[src/rtl/dlx_hazard_ctrl.sv]
// dlx_hazard_ctrl: DLX pipeline stall/flush controller (RAW detection against EX and MEM, branch flush, counters)
//   in : clk, reset (async, active-high), id_rs/id_rt + id_uses_rs/id_uses_rt (ID sources),
//        ex_rd/ex_reg_write, mem_rd/mem_reg_write (pending writers), mem_pcsrc (taken branch in MEM)
//   out: pc_write, if_id_write, id_ex_bubble, if_id_flush, id_ex_flush, ex_mem_flush (zero-latency controls),
//        state (RUN=00 STALL=01 FLUSH=10), stall_cycles, flush_events (saturating), hazard_err (sticky overrun)
module dlx_hazard_ctrl (
  input  logic        clk,
  input  logic        reset,
  input  logic [4:0]  id_rs,
  input  logic [4:0]  id_rt,
  input  logic        id_uses_rs,
  input  logic        id_uses_rt,
  input  logic [4:0]  ex_rd,
  input  logic        ex_reg_write,
  input  logic [4:0]  mem_rd,
  input  logic        mem_reg_write,
  input  logic        mem_pcsrc,
  output logic        pc_write,
  output logic        if_id_write,
  output logic        id_ex_bubble,
  output logic        if_id_flush,
  output logic        id_ex_flush,
  output logic        ex_mem_flush,
  output logic [1:0]  state,
  output logic [15:0] stall_cycles,
  output logic [15:0] flush_events,
  output logic        hazard_err
);
  localparam logic [1:0] RUN = 2'b00, STALL = 2'b01, FLUSH = 2'b10;
  logic [1:0]  state_q, state_d, stall_run_q, stall_run_d;
  logic [15:0] stall_cycles_q, stall_cycles_d, flush_events_q, flush_events_d;
  logic        hazard_err_q, hazard_err_d;
  logic        raw_ex, raw_mem, hazard, stall;
  assign raw_ex  = ex_reg_write && ex_rd != 5'd0 &&
                   ((id_uses_rs && id_rs == ex_rd) || (id_uses_rt && id_rt == ex_rd));
  assign raw_mem = mem_reg_write && mem_rd != 5'd0 &&
                   ((id_uses_rs && id_rs == mem_rd) || (id_uses_rt && id_rt == mem_rd));
  // the cycle after a flush, ID holds a bubble, so its source fields are meaningless
  assign hazard  = (raw_ex || raw_mem) && state_q != FLUSH;
  assign stall   = hazard && !mem_pcsrc;
  always_ff @(posedge clk or posedge reset) begin
    if (reset) begin
      state_q        <= RUN;
      stall_run_q    <= 2'd0;
      stall_cycles_q <= 16'd0;
      flush_events_q <= 16'd0;
      hazard_err_q   <= 1'b0;
    end else begin
      state_q        <= state_d;
      stall_run_q    <= stall_run_d;
      stall_cycles_q <= stall_cycles_d;
      flush_events_q <= flush_events_d;
      hazard_err_q   <= hazard_err_d;
    end
  end
  always_comb begin
    state_d        = mem_pcsrc ? FLUSH : stall ? STALL : RUN;
    stall_run_d    = !stall ? 2'd0 : stall_run_q == 2'd3 ? 2'd3 : stall_run_q + 2'd1;
    stall_cycles_d = (stall && stall_cycles_q != 16'hFFFF) ? stall_cycles_q + 16'd1 : stall_cycles_q;
    flush_events_d = (mem_pcsrc && flush_events_q != 16'hFFFF) ? flush_events_q + 16'd1 : flush_events_q;
    hazard_err_d   = hazard_err_q || (stall && stall_run_q == 2'd2);
  end
  // reset gates the controls directly so they drop before any clock edge
  always_comb begin
    pc_write     = !reset && !stall;
    if_id_write  = !reset && !stall;
    id_ex_bubble = !reset && stall;
    if_id_flush  = !reset && mem_pcsrc;
    id_ex_flush  = !reset && mem_pcsrc;
    ex_mem_flush = !reset && mem_pcsrc;
  end
  assign state        = state_q;
  assign stall_cycles = stall_cycles_q;
  assign flush_events = flush_events_q;
  assign hazard_err   = hazard_err_q;
endmodule

[config.mk]
export PLATFORM = ihp-sg13g2
export DESIGN_NAME = dlx_hazard_ctrl
export DESIGN_NICKNAME = d
export VERILOG_FILES = /design/src/rtl/dlx_hazard_ctrl.sv
export SDC_FILE = /design/constraint.sdc
export NUM_CORES = 1
export LEC_CHECK = 0
export ABC_AREA = 1
export BUFFER_PORTS_ARGS = -buffer_cell sg13g2_buf_2
export CAP_MARGIN = 15
export CORE_MARGIN = 35
export CORE_UTILIZATION = 58
export DETAILED_ROUTE_END_ITERATION = 10
export PLACE_DENSITY = 0.87
export SYNTH_ARGS = -nofsm -noshare
export SYNTH_HDL_FRONTEND = slang
export SYNTH_SLANG_ARGS = --single-unit
[constraint.sdc]
create_clock -name clk -period 3.7 [get_ports clk]
set_input_delay 0.37 -clock clk [delete_from_list [all_inputs] [get_ports clk]]
set_output_delay 0.37 -clock clk [all_outputs]
set_load 0.01 [all_outputs]
==> qor.yml <==
ys_types: 27
clock_path_buffers: 2
grt_start_max_net_pins: 9
crit_path_frequent_cell: "nand2_2"
dr_total_vias: 2025
design.core.area_um2: 6710
critPathKind: "reg2reg"
port_buffers: 67
synth_top_area_cell: "dfrbpq_1"
period_share: 0.609
synthCells: 283
clock-sinks: 37
fillers: 325
critPathLaunchType: "flip-flop"
die_width_um: 155
avgSynthCellArea_um2: 14.6
fin_setup_tns_ns: 0
synth_seq_area_share: 0.437
dp_hpwl_mm: 7.36
grt_first_pass_wirelength_mm: 12.9
holdBufCountCts: 0
status: "finished clean"
cp_slowest_cell: "nand3_1"
startpoint: "stall_cycles[0]"
cts_setup_buffers: 0
slew_headroom: 0.891
wl_per_cell_um: 24.0
cpPeakStageDelay_ns: 0.28
synth_fp_nets: 310
dr.pass1.iters: 4
nets: 391
drtIter0Drc: 140
pwr_density_cell_nw_per_um2: 188
drv_fanout: 0
yosysWarnings: 1
die_h_um: 155
syn_area_um2: 4150
clkTransAtPathRegs_ns: 0.04
cp_max_fo: 8
synth_most_common_cell: "nand2_1"
diodes: 0
slew_viol_final: 0
dp_slack_ns: 1.50
rows: 21
max_freq_mhz: 444
gr-total-overflow: 0
setup_ws_ns: 1.45
hp-start: "mem_pcsrc"
ys.flop_type: "dfrbpq_1"
dieArea_um2: 23900
drt-total-wl_mm: 8.74
area_growth_pct: 17.4
setup_viol: 0
grt_pass1_vias: 2044
clk_latency_ns: 0.22
holdWs_ns: 0.273
drc: 0
vias_per_cell: 5.55
ys_top_cells_by_area: "dfrbpq_1, nand2_1, nand3_1"
cap_violations: 0
yosys-top-cells-count: "nand2_1, dfrbpq_1, nand3_1"
htree_num_levels: 3
max_slew.worst_pin.slew_ns: 0.274
endpoint_kind: "flip-flop"
tap-cell-count: 0
skew_ns: 0.00458
worstPathRequired_ns: 3.80
cts_resized: 0
hold_viol_final: 0
path_cells: "nand2_2 -> nor3_2 -> nand4_1 -> nor3_2 -> nand4_1 -> nor3_2 -> nand3_1 -> nand2_2 -> buf_1 -> nand2_2 -> nand2_2"
cts_tree: "built"
grtUsageTotal: 0.0483
io_pins: 68
peakVddDrop_mv: 10.9
regToRegStartpoint: "stall_cycles[0]"
p_leak_nw: 141
regArea_um2: 1810
cp_data_arrival_time_ns: 2.36
layout-drive-gt1-share: 0.301
cts_root_buffer: "buf_4"
hold_class: "in2reg"
antenna_found_initial: 0
ant_nets: 0
fin_crit_ns: 2.25
rsz0062_at_grt: "no"
synth_top_area_share: 0.437
multi_input_area_um2: 2050
cts_buffers: 9
gp_congestion: 0.565
initial_core_util: 0.618
ys_ff_latch: 37
==> worst paths after layout <==
kind                                          to  slack, ns  cells past startpoint
worst max-delay path             stall_cycles[9]       1.45                     11
worst min-delay path                    state[1]       0.27                      1
worst max register to register   stall_cycles[9]       1.45                     11
worst min register to register        hazard_err       0.29                      1
max in group asynchronous        stall_cycles[8]       2.70                      4
min in group asynchronous       flush_events[13]       0.48                      2
==> routing by layer <==
layer / routed length, um / vias up / global-route usage
Metal4: 82 / 0 / 0
Metal1: - / 1098 / -
Metal2: 4340 / 904 / 0.109
Metal3: 4320 / 23 / 0.0859
Metal5: 0 / - / 0
==> placed cells by master (no fill, tap or decap) <==
cell type,instances
a21o_1,1
nor2_1,21
or2_1,1
nand2_2,25
buf_2,67
and2_1,1
inv_1,29
o21ai_1,5
nand4_1,8
xor2_1,14
a22oi_1,3
nand2_1,47
nand2b_1,2
buf_1,14
nor2b_1,8
nor4_1,3
nor2b_2,5
buf_4,9
xnor2_1,17
nand3_1,33
nor3_2,3
nor3_1,3
nand3b_1,1
inv_2,1
a21oi_1,7
dfrbpq_1,37
==> registers in the layout, indices dropped and copies added (netlist names) <==
register / cells
flush_events: 16
state: 2
hazard_err: 1
stall_cycles: 16
stall_run_q: 2
==> worst max-delay path, delay by kind of cell (launching register included) <==
family | cells | cell delay, ns
DFF | 1 | 0.24
and+or+nand+nor | 10 | 1.66
buffers and inverters | 1 | 0.23
==> per-stage QoR <==
step	cell area, um^2	util	std cells	total power [mW]
2_1_floorplan	4150	-	283	0.685
3_3_place_gp	4720	0.704	353	0.741
3_5_place_dp	4720	0.704	353	0.744
4_1_cts	4870	0.726	365	0.920
5_1_grt	4870	0.726	365	0.948
6_report	4870	0.726	365	0.914
==> cell type report <==
| cell class | count | share of cell area |
|---|---|---|
| flip-flops and latches | 37 | 0.372 |
| multi-input cells | 208 | 0.421 |
| repair buffers | 81 | 0.146 |
| clock inverters | 3 | 0.00335 |
| clock buffers | 9 | 0.0268 |
| inverters | 27 | 0.0306 |
==> logic make-up (layout without fill, tap and decap cells) <==
kind of cell           count (synthesis)  count (layout)  synth area share
buffers and inverters                 38             120            0.0683
AND/OR/NAND/NOR                      161             161             0.349
XOR/XNOR                              31              31             0.109
AO/OA/AOI/OAI                         16              16            0.0372
flip-flops                            37              37             0.437
==> power by group <==
part           switching, mW  internal [mW]
Clock                 0.0881         0.0914
Combinational         0.0627         0.0661
Sequential            0.0249          0.581
No activity file was read; power rests on OpenSTA's default activity.
